## config.mk

```make
export PLATFORM = ihp-sg13g2
export DESIGN_NAME = deserializer
export DESIGN_NICKNAME = d
export VERILOG_FILES = /design/src/rtl/deserializer.sv
export SDC_FILE = /design/constraint.sdc
export NUM_CORES = 1
export LEC_CHECK = 0
export BUFFER_PORTS_ARGS = -buffer_cell sg13g2_buf_4
export CAP_MARGIN = 20
export CORE_MARGIN = 20
export CORE_UTILIZATION = 57
export DETAILED_ROUTE_END_ITERATION = 8
export PLACE_DENSITY_LB_ADDON = 0.1
export SYNTH_ARGS = -nofsm -noshare
export SYNTH_HDL_FRONTEND = slang
export SYNTH_SLANG_ARGS = --single-unit
export TNS_END_PERCENT = 30
```

## constraint.sdc

```tcl
create_clock -name clk_i -period 1.5 [get_ports clk_i]
set_input_delay 0.15 -clock clk_i [delete_from_list [all_inputs] [get_ports clk_i]]
set_output_delay 0.15 -clock clk_i [all_outputs]
set_load 0.03 [all_outputs]
```

## src/rtl/deserializer.sv

```systemverilog
// Serial-to-parallel stage: packs an MSB-first bit stream into left-aligned words with a bit count.
// A word ends on its W-th bit or when valid drops; one-cycle registered output pulse.
module deserializer #(
  parameter int DATA_BUS_WIDTH = 16,
  parameter int DATA_MOD_WIDTH = $clog2(DATA_BUS_WIDTH)
) (
  input  logic                      clk_i,
  input  logic                      srst_i,
  input  logic                      ser_data_i,
  input  logic                      ser_data_val_i,
  output logic [DATA_BUS_WIDTH-1:0] deser_data_o,
  output logic [DATA_MOD_WIDTH-1:0] deser_data_mod_o,
  output logic                      deser_data_val_o,
  output logic                      frame_err_o
);

  localparam logic IDLE_S = 1'b0;
  localparam logic RECV_S = 1'b1;

  localparam logic [DATA_MOD_WIDTH-1:0] LAST_CNT = DATA_MOD_WIDTH'(DATA_BUS_WIDTH - 1);
  localparam logic [DATA_MOD_WIDTH-1:0] MIN_CNT  = DATA_MOD_WIDTH'(3);

  logic                      state_q, state_d;
  logic [DATA_MOD_WIDTH-1:0] cnt_q, cnt_d;
  logic [DATA_BUS_WIDTH-1:0] buf_q, buf_d;
  logic [DATA_BUS_WIDTH-1:0] data_q, data_d;
  logic [DATA_MOD_WIDTH-1:0] mod_q, mod_d;
  logic                      val_q, val_d;
  logic                      err_q, err_d;
  logic [DATA_MOD_WIDTH-1:0] pos;

  always_comb begin
    state_d = state_q;
    cnt_d   = cnt_q;
    buf_d   = buf_q;
    data_d  = data_q;
    mod_d   = mod_q;
    val_d   = 1'b0;
    err_d   = 1'b0;
    pos     = LAST_CNT - cnt_q;

    case (state_q)
      IDLE_S: begin
        if (ser_data_val_i) begin
          buf_d                   = '0;
          buf_d[DATA_BUS_WIDTH-1] = ser_data_i;
          cnt_d                   = DATA_MOD_WIDTH'(1);
          state_d                 = RECV_S;
        end
      end
      default: begin
        if (ser_data_val_i) begin
          if (cnt_q == LAST_CNT) begin
            data_d  = {buf_q[DATA_BUS_WIDTH-1:1], ser_data_i};
            mod_d   = '0;
            val_d   = 1'b1;
            buf_d   = '0;
            cnt_d   = '0;
            state_d = IDLE_S;
          end else begin
            buf_d[pos] = ser_data_i;
            cnt_d      = cnt_q + DATA_MOD_WIDTH'(1);
          end
        end else begin
          // Gap closes the frame; 1- or 2-bit remnants are dropped as errors.
          if (cnt_q >= MIN_CNT) begin
            data_d = buf_q;
            mod_d  = cnt_q;
            val_d  = 1'b1;
          end else begin
            err_d = 1'b1;
          end
          cnt_d   = '0;
          state_d = IDLE_S;
        end
      end
    endcase
  end

  always_ff @(posedge clk_i or posedge srst_i) begin
    if (srst_i) begin
      state_q <= IDLE_S;
      cnt_q   <= '0;
      buf_q   <= '0;
      data_q  <= '0;
      mod_q   <= '0;
      val_q   <= 1'b0;
      err_q   <= 1'b0;
    end else begin
      state_q <= state_d;
      cnt_q   <= cnt_d;
      buf_q   <= buf_d;
      data_q  <= data_d;
      mod_q   <= mod_d;
      val_q   <= val_d;
      err_q   <= err_d;
    end
  end

  assign deser_data_o     = data_q;
  assign deser_data_mod_o = mod_q;
  assign deser_data_val_o = val_q;
  assign frame_err_o      = err_q;

endmodule
```

======== Word level (Yosys, flattened, before mapping) ========
Index checks and enable logic that the tools add are counted.
word-level totals
  register bits ........................... 43
  input port bits ......................... 4
  memories ................................ 0
  word-level logic and storage cells ...... 46
  bits in writable memories ............... 0
  ROM bits ................................ 0
  latch bits .............................. 0
operators by class
  muxes and demuxes ....................... 28
  divide/modulo/power cells ............... 0
  multiply operators ...................... 0
  $lt $le $gt $ge ......................... 3
  equal/unequal tests ..................... 2
  $add $sub $neg .......................... 2
  bitwise logic cells ..................... 0
  reductions and logical operators ........ 4
  shift operators ......................... 0
operators with widths
  kind                                                         count
  two-way mux 16 bit                                           7
  two-way mux 4 bit                                            7
  bitwise mux 16 bit                                           1
  two-way mux 1 bit                                            12
  less-than comparator 4 x 5 -> 1 bit (second input constant)  1
  adder 4 x 1 -> 4 bit (second input constant)                 1
  demux 1 bit (select 4 bit)                                   1
  == test 4 bit (second input constant)                        1
  >= comparator 4 x 1 -> 1 bit (second input constant)         1
  >= comparator 4 x 2 -> 1 bit (second input constant)         1
  nonzero test 2 bit                                           2
  subtractor 4 bit (first input constant)                      1
  AND reduction 3 bit                                          1
  != test 2 x 1 -> 1 bit (second input constant)               1
  logical AND 1 bit                                            1

======== Longest topological paths before layout ========
Gate-level depths: netlist (run 1).
  word-level depth ........................ 9
  depth in mapped cells ................... 7

======== Worst setup path after synthesis (run 1) ========
OpenSTA, ideal clock, no wires.
  path kind ............................... register to register
  start ................................... register cnt_q[3]
  end ..................................... register data_q[15], in the netlist deser_data_o[15]
  period minus slack after synthesis ...... 0.977 ns
  cell stages (with the launch flop) ...... 8
  arrival ................................. 0.857 ns
  library setup time ...................... 0.119 ns
  required time ........................... 1.381 ns
  slack ................................... 0.523 ns
  cells stage by stage .................... dfrbpq_1 buf_8 nand2_2 a21o_1 and2_1 buf_8 buf_16 mux2_1
on the way
  longest elaborated chain between the ends .. 3
  elaborated cells between the ends (all ways) .. 5
  those cells by class .................... 1 x order compare; 2 x eq/ne; 2 x reduce/logical
ends and longest elaborated chain
  element                                                                        line    text
  start: declaration                                                             24      logic [DATA_MOD_WIDTH-1:0] cnt_q, cnt_d;
  start signal: assignment                                                       91      cnt_q <= cnt_d;
  >= comparator 4 x 2 -> 1 bit or == test 4 bit (tied branches)                  66, 53
  nonzero test 2 bit (no source line) or != test 2 x 1 -> 1 bit (tied branches)  --
  AND reduction 3 bit (no source line) *                                         --
  end signal: assignment                                                         93      data_q <= data_d;
  end: declaration                                                               26      logic [DATA_BUS_WIDTH-1:0] data_q, data_d;
Mark *: on every way between the ends. The rest lies on a longest branch, timed or not.
A chain may end at the register's enable or synchronous reset.

======== Worst setup path in the final report (run 1) ========
  start ................................... register cnt_q[0]
  end ..................................... register buf_q[13]
on the way
  longest elaborated chain between the ends .. 9
  elaborated cells between the ends (all ways) .. 11
  those cells by class .................... 1 x add/sub; 2 x order compare; 1 x eq/ne; 6 x mux; 1 x reduce/logical
ends and longest elaborated chain
  element                                                                                                    line  text
  subtractor 4 bit                                                                                           40    pos = LAST_CNT - cnt_q;
  less-than comparator 4 x 5 -> 1 bit (not written as such) or >= comparator 4 x 1 -> 1 bit (tied branches)  61    buf_d[pos] = ser_data_i;
  logical AND 1 bit (not written as such)                                                                    61
  two-way mux 1 bit (not written as such)                                                                    61
  demux 1 bit (select 4 bit)                                                                                 61
  bitwise mux 16 bit                                                                                         61
  two-way mux 16 bit *                                                                                       53    if (cnt_q == LAST_CNT) begin
  two-way mux 16 bit *                                                                                       52    if (ser_data_val_i) begin
  two-way mux 16 bit *                                                                                       42    case (state_q)
  end signal: assignment                                                                                     92    buf_q <= buf_d;
  end: declaration                                                                                           25    logic [DATA_BUS_WIDTH-1:0] buf_q, buf_d;
Mark *: on every way between the ends. The rest lies on a longest branch, timed or not. The select of a mux whose other input is x is not followed.

==> run_results.csv, run 1 <==
group,metric,value,unit
cells_and_area,final_layout_size_suffix_gt1_share,16.6,%
setup_path,critical-path-max-stage-delay,0.36,ns
synthesis,syn_area_per_cell,19.5,um2
floorplan,chipHeight,119,um
detailed_routing,wl_per_cell,24.3,um
timing,tns,0,ns
setup_path,cp_max_fo,7,
floorplan,core-area,5950,um2
floorplan,dieArea,14100,um2
cells_and_area,syn_to_final_growth,13.6,%
cts,ctsHoldBuffers,0,
cts,clk_latency,0.23,ns
cells_and_area,design_area,4040,um2
cts,htree_levels,3,
cts,cts_buffers,9,
synthesis,syn_area,3550,um2
setup_path,required,1.60,ns
synthesis,ys_ff_latch,42,
detailed_routing,drcViolationCount,0,
setup_path,path_buf_inv,2,
detailed_routing,ant_nets,0,
floorplan,tap_cells,0,
timing,drv_slew,0,
worst_hold_path,min_from,"ser_data_val_i",
floorplan,die_w,119,um
power,leakagePower,148,nW
cts,cts_resized,0,
place,dp_hpwl,4250,um
synthesis,ys_seq_area_share,57.9,%
cells_and_area,regArea,2060,um2
global_route,grt_pass1_wl,9120,um
cts,cts_tree,"done",
place,io_buffers,25,
setup_path,ff2ff_setup_slack,0.18,ns
setup_path,cp-start-kind,"register",
cells_and_area,fillers,262,
global_route,antenna_found_initial,0,
timing,relSlewSlack,84.3,%
timing,min_period,1.32,ns
detailed_routing,drt-total-wl,5570,um
timing,fmax,756,MHz
cts,clockBufferDepth,2,
cts,cts.sinks,42,
cells_and_area,final_common_cell,"dfrbpq_1",
global_route,grt_pass1_vias,1474,
place,place_area,3870,um2
detailed_routing,drt_iter0_markers,86,
cells_and_area,multiInputGateArea,1280,um2
timing,hold_ws,0.103,ns
cells_and_area,fin_nets,229,
setup_path,rr_startpoint,"cnt_q[0]",
timing,finalClockSkew,0.00387,ns
floorplan,initial_core_util,59.7,%
detailed_routing,vias_per_cell,6.35,
timing,hold_viol,0,
cts,postCtsSetupRepairBufs,0,
global_route,grt_start_max_net_pins,9,
power,power,0.00267,W
synthesis,synth_nets,186,
timing,setup_violations,0,
setup_path,crit_arrival,1.42,ns
synthesis,synth.distinct_cells,23,
place,gp_congestion,0.485,
detailed_routing,first_pass_iters,4,
outcome,status,"complete, no violations",
power,irDropWorstVdd,7.67,mV
floorplan,rows,20,
setup_path,ff2ff_path_depth,5,
detailed_routing,vias,1455,
setup_path,crit_type,"reg -> reg",
flow_run,cap_violations,0,
worst_hold_path,hold_depth,2,
cells_and_area,diodes,0,
timing,finalCritPeriodShare,88.2,%
timing,rsz0062_at_grt,"no",
global_route,overflow,0,
global_route,track_usage,5.84,%
setup_path,r2r_end,"buf_q[13]",
timing,worst_pin_slew,0.393,ns
cells_and_area,mostFrequentLayoutCells,"dfrbpq_1 (42), buf_4 (34), o21ai_1 (31)",
cts,root_buffer,"buf_4",
power,p_per_area,662,nW/um2
setup_path,path_cells,"buf_1 -> nand2_1 -> o21ai_1 -> buf_1 -> o21ai_1",
floorplan,ios,26,
setup_path,crit_family,"compound AO/OA/AOI/OAI gates",
synthesis,yosys_warnings,1,
setup_path,cpMaxStageDelayCell,"o21ai_1",
worst_hold_path,min_to,"frame_err_o",
cts,clk_pin_slew,0.05,ns
synthesis,synthCells,182,
worst_hold_path,hold_path_class,"in -> reg",
setup_path,end_kind,"register",
timing,drv_fanout,0,
sequential cells by signal (all words and copies together), names as in the netlist:
name / cells
cnt_q: 4
deser_data_o: 16
deser_data_mod_o: 4
frame_err_o: 1
buf_q: 15
deser_data_val_o: 1
state_q: 1
where the power goes:
group | internal, W | switching (W) | total (W)
Combinational | 0.000190 | 0.000225 | 0.000415
Sequential | 0.00172 | 0.0000609 | 0.00178
Clock | 0.000232 | 0.000249 | 0.000482
Total | 0.00214 | 0.000535 | 0.00267
final cells by class:
| type | instances | share of cell area [%] |
|---|---|---|
| Timing Repair Buffer | 45 | 12.6 |
| Multi-Input combinational cell | 122 | 31.7 |
| Clock inverter | 6 | 0.809 |
| Inverter | 5 | 0.674 |
| Sequential cell | 42 | 51.0 |
| Clock buffer | 9 | 3.24 |
how the worst max path moves through the flow:
stage                        start         to  depth (start not counted)
final                     cnt_q[0]  buf_q[13]                          5
after floorplan             srst_i  buf_q[10]                          1
after CTS                 cnt_q[0]  buf_q[13]                          5
after global routing      cnt_q[0]  buf_q[13]                          5
after detailed placement  cnt_q[0]  buf_q[13]                          5
after global placement    cnt_q[0]  buf_q[13]                          5
cell families after synthesis:
| family | count (synthesis) | synth area share (%) |
|---|---|---|
| simple gates | 54 | 13.6 |
| buf+inv | 18 | 6.08 |
| compound gates | 52 | 14.2 |
| flops | 42 | 57.9 |
| mux | 16 | 8.17 |
cell usage after synthesis (all sizes together):
cell type / count / area share, %
a21o: 9 / 3.2
o21ai: 31 / 7.9
or4: 1 / 0.41
mux2: 16 / 8.2
nand3: 6 / 1.5
or2: 4 / 1.0
nor2: 7 / 1.4
nand2: 9 / 2.0
nand2b: 4 / 1.0
and2: 4 / 1.0
a21oi: 12 / 3.1
nor4: 1 / 0.31
buf: 13 / 5.3
nor3: 10 / 2.6
inv: 5 / 0.77
nor2b: 5 / 1.4
dfrbpq: 42 / 58
nand4: 3 / 0.92
per-stage QoR:
step	util, %	std cells	setup slack (ns)
2_1_floorplan	-	182	0.410
4_1_cts	67.8	229	0.212
5_1_grt	67.8	229	0.0795
3_3_place_gp	65.1	214	0.272
3_5_place_dp	65.1	214	0.235
6_report	67.8	229	0.177
layer usage:
| metal | wire (um) | track usage, % |
|---|---|---|
| Metal2 | 2910 | 15.0 |
| Metal3 | 2540 | 9.13 |
| Metal4 | 121 | 0 |
| Metal5 | 0 | 0 |
Note: power is estimated with default switching activity, not from simulation.
==> run 2, diff against run 1 <==
==> constraint.sdc (replaced) <==
create_clock -name clk_i -period 1.5 [get_ports clk_i]
set_input_delay 0.375 -clock clk_i [delete_from_list [all_inputs] [get_ports clk_i]]
set_output_delay 0.375 -clock clk_i [all_outputs]
set_load 0.03 [all_outputs]
==> run 2 against run 1 <==
  * First-iteration DRC count grew 35%
  * Final area grew 0.54%
  * Global-route usage grew 0.18 points
  * Sequential share of layout area shrank 0.27 points
  * Clock skew is essentially flat
  * Highest routed layer unchanged
  * Core utilization grew 0.37 points
  * Combinational power grew 1%
  * Die area is the same
  * Critical path type unchanged
  * Setup slack gained 0.050 ns
  * Cell count grew 1.3%
  * Largest power group unchanged
  * Clock power grew 1%
  * Fmax grew 3.9%
==> run_results.csv, run 2 (synthesis results as in run 1) <==
group,metric,value,unit
timing,drv_slew,0,
timing,finalCritPeriodShare,84.9,%
cts,htree_levels,3,
timing,fmax,785,MHz
cells_and_area,largest_register_ff_count,16,
place,dp_hpwl,4400,um
power,irDropWorstVdd,3.18,mV
place,gp_congestion,0.483,
floorplan,core-area,5950,um2
power,power.switching,0.000546,W
cts,clk_pin_slew,0.04,ns
setup_path,cp-start-kind,"register",
cts,cts_buffers,9,
detailed_routing,dr_wl_metal4,159,um
flow_run,cap_violations,0,
global_route,grt_pass1_wl,9160,um
power,leakagePower,143,nW
floorplan,initial_core_util,59.7,%
detailed_routing,wl_per_cell,24.8,um
power,combPwrFrac,15.6,%
setup_path,crit_arrival,1.38,ns
timing,tns,0,ns
detailed_routing,vias_per_cell,6.33,
timing,min_period,1.27,ns
setup_path,cp_max_fo,8,
detailed_routing,vias,1468,
power,p_per_area,662,nW/um2
cts,cts.sinks,42,
cts,cts_resized,0,
cells_and_area,diodes,0,
cts,postCtsSetupRepairBufs,0,
floorplan,tap_cells,0,
timing,hold_viol,0,
detailed_routing,drt-total-wl,5750,um
power,p_clk_share,18.1,%
cells_and_area,mostFrequentLayoutCells,"dfrbpq_1 (42), buf_4 (34), o21ai_1 (31)",
detailed_routing,drt_iter0_markers,116,
cts,ctsHoldBuffers,0,
place,place_area,3900,um2
global_route,antenna_found_initial,0,
floorplan,die_w,119,um
timing,rsz0062_at_grt,"no",
detailed_routing,first_pass_iters,4,
cts,cts_tree,"done",
cts,clk_latency,0.23,ns
setup_path,required,1.61,ns
floorplan,ios,26,
detailed_routing,ant_nets,0,
outcome,status,"complete, no violations",
cells_and_area,final_common_cell,"dfrbpq_1",
floorplan,chipHeight,119,um
cells_and_area,fillers,285,
global_route,track_usage,6.03,%
setup_path,end_kind,"register",
detailed_routing,wl_metal3,2550,um
timing,worst_pin_slew,0.349,ns
cells_and_area,final_layout_size_suffix_gt1_share,16.4,%
floorplan,rows,20,
global_route,grt_start_max_net_pins,9,
power,intPower,0.00214,W
cells_and_area,multiInputGateArea,1280,um2
worst_hold_path,hold_path_class,"reg -> reg",
cells_and_area,fin_nets,232,
setup_path,crit_type,"reg -> reg",
cells_and_area,design_area,4060,um2
place,io_buffers,25,
power,p_seq_share,66.3,%
power,switching_share,20.3,%
detailed_routing,routed.top_layer,"Metal4",
timing,relSlewSlack,86.1,%
cells_and_area,syn_to_final_growth,14.2,%
floorplan,dieArea,14100,um2
detailed_routing,wl_metal2,3050,um
global_route,overflow,0,
cts,clockBufferDepth,2,
cts,root_buffer,"buf_4",
timing,finalClockSkew,0.00387,ns
cells_and_area,regArea,2060,um2
detailed_routing,drcViolationCount,0,
global_route,grt_pass1_vias,1460,
timing,setup_violations,0,
timing,drv_fanout,0,
## run 2: cell count changes in the layout (fill, tap and decap cells not counted)
cell   previous run  this run
buf_1            19        22
## run 2: worst paths after layout
path / startpoint / endpoint / slack (ns) / cells past startpoint
worst max-delay path: cnt_q[2] / deser_data_o[6] / 0.23 / 5
worst min-delay path: buf_q[1] / buf_q[1] / 0.30 / 2
worst max register to register: cnt_q[2] / deser_data_o[6] / 0.23 / 5
worst min register to register: buf_q[1] / buf_q[1] / 0.30 / 2
max in group asynchronous: srst_i / deser_data_o[4] / 0.65 / 4
min in group asynchronous: srst_i / cnt_q[1] / 0.45 / 2
## run 2: cell type report
class	instances	area share [%]
flip-flops and latches	42	50.7
multi-input cells	122	31.5
repair buffers	48	13.1
clock buffers	9	3.22
clock inverters	6	0.805
inverters	5	0.671
## run 2: worst max-delay path: stages (launching register included)
cell      delay, ns
dfrbpq_1       0.25
or2_1          0.20
nand2_2        0.06
and2_1         0.18
buf_1          0.25
mux2_1         0.22
## run 2: per-stage QoR
step | utilization (%) | hold WS (ns) | total power, W | cells | worst slack [ns]
floorplan | - | 0.266 | 0.00203 | 182 | 0.185
global placement | 65.5 | 0.283 | 0.00221 | 217 | 0.185
detailed placement | 65.5 | 0.285 | 0.00222 | 217 | 0.132
CTS | 68.2 | 0.297 | 0.00271 | 232 | 0.220
global route | 68.2 | 0.306 | 0.00279 | 232 | 0.150
finish | 68.2 | 0.301 | 0.00269 | 232 | 0.227
## run 2: layer usage
metal | vias to the layer above | global-route usage (%)
Metal1 | 763 | -
Metal2 | 668 | 15.4
Metal3 | 37 | 9.46
Metal4 | 0 | 0
Metal5 | - | 0
## run 2: power groups by stage
stage	Sequential [W]	Combinational (W)	Clock, W
2_1_floorplan	0.00188	0.000150	0
3_3_place_gp	0.00179	0.000412	0
3_5_place_dp	0.00180	0.000421	0
4_1_cts	0.00178	0.000424	0.000502
5_1_grt	0.00179	0.000448	0.000549
6_report	0.00178	0.000419	0.000487
==> run 3, diff against run 2 <==
--- a/config.mk
+++ b/config.mk
@@ -5,8 +5,10 @@
 export SDC_FILE = /design/constraint.sdc
 export NUM_CORES = 1
 export LEC_CHECK = 0
+export ABC_AREA = 1
 export BUFFER_PORTS_ARGS = -buffer_cell sg13g2_buf_4
 export CAP_MARGIN = 20
+export CORE_ASPECT_RATIO = 0.6
 export CORE_MARGIN = 20
 export CORE_UTILIZATION = 57
 export DETAILED_ROUTE_END_ITERATION = 8
==> constraint.sdc (replaced) <==
create_clock -name clk_i -period 1.2 [get_ports clk_i]
set_input_delay 0.3 -clock clk_i [delete_from_list [all_inputs] [get_ports clk_i]]
set_output_delay 0.3 -clock clk_i [all_outputs]
set_load 0.03 [all_outputs]
==> run 3 against run 2 <==
  * Clock power increased by 24%
  * Critical path type unchanged
  * Core utilization increased by 3.8 points
  * Critical path depth rose by 3
  * Non-clock buffer count down 3
  * Cell count grew 24%
  * Fmax up 13%
  * Worst hold slack worse by 0.040 ns
  * Synthesized area increased by 3.5%
==> run_results.csv, run 3 <==
group,metric,value,unit
outcome,status,"complete, no violations",
setup_path,cpMaxStageDelayCell,"dfrbpq_1",
synthesis,synth.distinct_cells,21,
floorplan,die_w,144,um
setup_path,path_cells,"nand2_2 -> nor2_2 -> inv_2 -> nand2_2 -> nand2_2 -> buf_4 -> buf_2 -> o21ai_1",
timing,rsz0062_at_grt,"no",
power,leakagePower,124,nW
power,irDropWorstVdd,8.72,mV
cells_and_area,fillers,288,
cells_and_area,final_cells,287,
timing,tns,0,ns
synthesis,yosysMostFrequentCell,"nand2_1",
place,dp_hpwl,4470,um
floorplan,initial_core_util,62.8,%
floorplan,chipHeight,102,um
worst_hold_path,min_from,"ser_data_i",
global_route,overflow,0,
cts,cts_buffers,9,
detailed_routing,wl_metal2,3040,um
timing,finalCritPeriodShare,93.8,%
worst_hold_path,hold_path_class,"in -> reg",
detailed_routing,vias,1578,
power,p_per_area,714,nW/um2
global_route,grt_pass1_wl,10000,um
cts,root_buffer,"buf_4",
setup_path,crit_type,"reg -> reg",
synthesis,ys.flop_type,"dfrbpq_1",
cells_and_area,mostFrequentLayoutCells,"nand2_1 (101), dfrbpq_1 (41), buf_4 (37)",
setup_path,crit_arrival,1.22,ns
timing,worst_pin_slew,0.324,ns
detailed_routing,first_pass_iters,4,
cells_and_area,final_layout_size_suffix_gt1_share,18.5,%
synthesis,ys_seq_area_share,56.0,%
setup_path,critical-path-max-stage-delay,0.25,ns
setup_path,crit_top_cell,"nand2_2",
setup_path,ff2ff_path_depth,8,
floorplan,rows,15,
cells_and_area,final_common_cell,"nand2_1",
synthesis,synth_common_cells,"nand2_1 (101), dfrbpq_1 (42), inv_1 (23), o21ai_1 (23), nand3_1 (14)",
cts,cts_tree,"done",
synthesis,yosys_warnings,1,
cells_and_area,syn_to_final_growth,14.6,%
timing,layout_setup_ws,0.0749,ns
cts,cts.sinks,42,
place,place_area,4050,um2
floorplan,core-area,5850,um2
synthesis,syn_area_per_cell,15.5,um2
synthesis,synth_area_leaders,"dfrbpq_1 (56%), nand2_1 (20%), o21ai_1 (5.7%), buf_8 (3.8%), nand3_1 (3.5%)",
flow_run,cap_violations,0,
worst_hold_path,hold_depth,3,
detailed_routing,wl_per_cell,20.2,um
place,gp_congestion,0.480,
place,io_buffers,25,
global_route,track_usage,6.08,%
timing,drv_fanout,0,
setup_path,rr_startpoint,"cnt_q[1]",
floorplan,dieArea,14700,um2
cts,cts_resized,0,
synthesis,yosysTopAreaCell,"dfrbpq_1",
setup_path,ff2ff_setup_slack,0.07,ns
synthesis,synth_nets,241,
cts,clk_pin_slew,0.05,ns
cells_and_area,fin_nets,287,
worst_hold_path,min_to,"buf_q[8]",
timing,fmax,889,MHz
cts,htree_levels,3,
detailed_routing,wl_metal3,2680,um
timing,setup_violations,0,
cells_and_area,diodes,0,
detailed_routing,vias_per_cell,5.50,
timing,relSlewSlack,87.1,%
floorplan,tap_cells,0,
place,place_ws,0.112,ns
place,dp.cells,272,
detailed_routing,drcViolationCount,0,
detailed_routing,ant_nets,0,
setup_path,required,1.30,ns
detailed_routing,drt-total-wl,5810,um
timing,min_period,1.13,ns
cts,clockBufferDepth,2,
timing,hold_ws,0.261,ns
cts,clk_latency,0.23,ns
setup_path,r2r_end,"deser_data_o[11]",
cells_and_area,largest_register_ff_count,16,
cts,ctsHoldBuffers,0,
global_route,antenna_found_initial,0,
detailed_routing,routed.top_layer,"Metal4",
synthesis,synth.top_cell.area_share,56.0,%
synthesis,ys_ff_latch,42,
setup_path,crit_family,"simple AND/OR/NAND/NOR gates",
timing,hold_viol,0,
global_route,grt_pass1_vias,1648,
timing,finalClockSkew,0.00565,ns
setup_path,path_buf_inv,3,
synthesis,syn_area,3680,um2
synthesis,synthCells,237,
setup_path,cp_max_fo,7,
detailed_routing,dr_wl_metal4,81,um
timing,drv_slew,0,
setup_path,end_kind,"register",
setup_path,cp-start-kind,"register",
floorplan,ios,26,
cts,postCtsSetupRepairBufs,0,
cells_and_area,design_area,4210,um2
global_route,grt_start_max_net_pins,9,
detailed_routing,drt_iter0_markers,119,
==> run 3: cell count changes in the layout (fill, tap and decap cells not counted), sizes merged, moves of 8 or more <==
cell   before  now
mux2       16    0
inv        11   30
nor3       10    0
o21ai      31   23
a21o        9    1
nand3       6   14
nand2       9  105
a21oi      12    4
==> run 3: power breakdown <==
part           total [W]  switching (W)  internal [W]
Clock           0.000604       0.000314      0.000290
Sequential       0.00206      0.0000437       0.00202
Combinational   0.000341       0.000207      0.000135
==> run 3: kinds of logic after synthesis <==
| logic type | synth area share, % |
|---|---|
| flops | 56.0 |
| simple gates | 28.2 |
| compound gates | 7.30 |
| buf+inv | 8.54 |
==> run 3: how the worst max path moves through the flow <==
stage                         startpoint                  end  slack, ns  cells past startpoint
after global routing            cnt_q[1]      deser_data_o[9]      0.008                      8
after detailed placement        cnt_q[0]     deser_data_o[11]       0.11                      8
final                           cnt_q[1]     deser_data_o[11]       0.07                      8
after floorplan                 cnt_q[0]  deser_data_mod_o[1]       0.31                      7
after CTS                       cnt_q[0]     deser_data_o[11]       0.09                      8
after global placement    ser_data_val_i          frame_err_o       0.10                      5
==> run 3: final cells by class <==
type                            instances  area [um2]  area share [%]
Sequential cell                        42        2060            48.9
Multi-Input combinational cell        161        1300            31.0
Inverter                               24         134            3.19
Timing Repair Buffer                   45         552            13.1
Clock buffer                            9         131            3.10
Clock inverter                          6        32.7           0.775
==> run 3: routing by layer <==
layer | track usage (%) | vias to the layer above
Metal2 | 14.8 | 691
Metal4 | 0 | 0
Metal3 | 9.96 | 14
Metal5 | 0 | -
Metal1 | - | 873
==> run 3: metrics by stage <==
stage / utilization, % / total power, W
after floorplan: - / 0.00229
after detailed placement: 69.1 / 0.00243
after CTS: 71.9 / 0.00303
final: 72.0 / 0.00301
after global routing: 72.0 / 0.00313
after global placement: 69.1 / 0.00242
==> run 3: worst min-delay path, delay by kind of cell <==
family / cells / cell delay, ns
compound gates: 1 / 0.05
simple gates: 1 / 0.05
buf+inv: 1 / 0.06
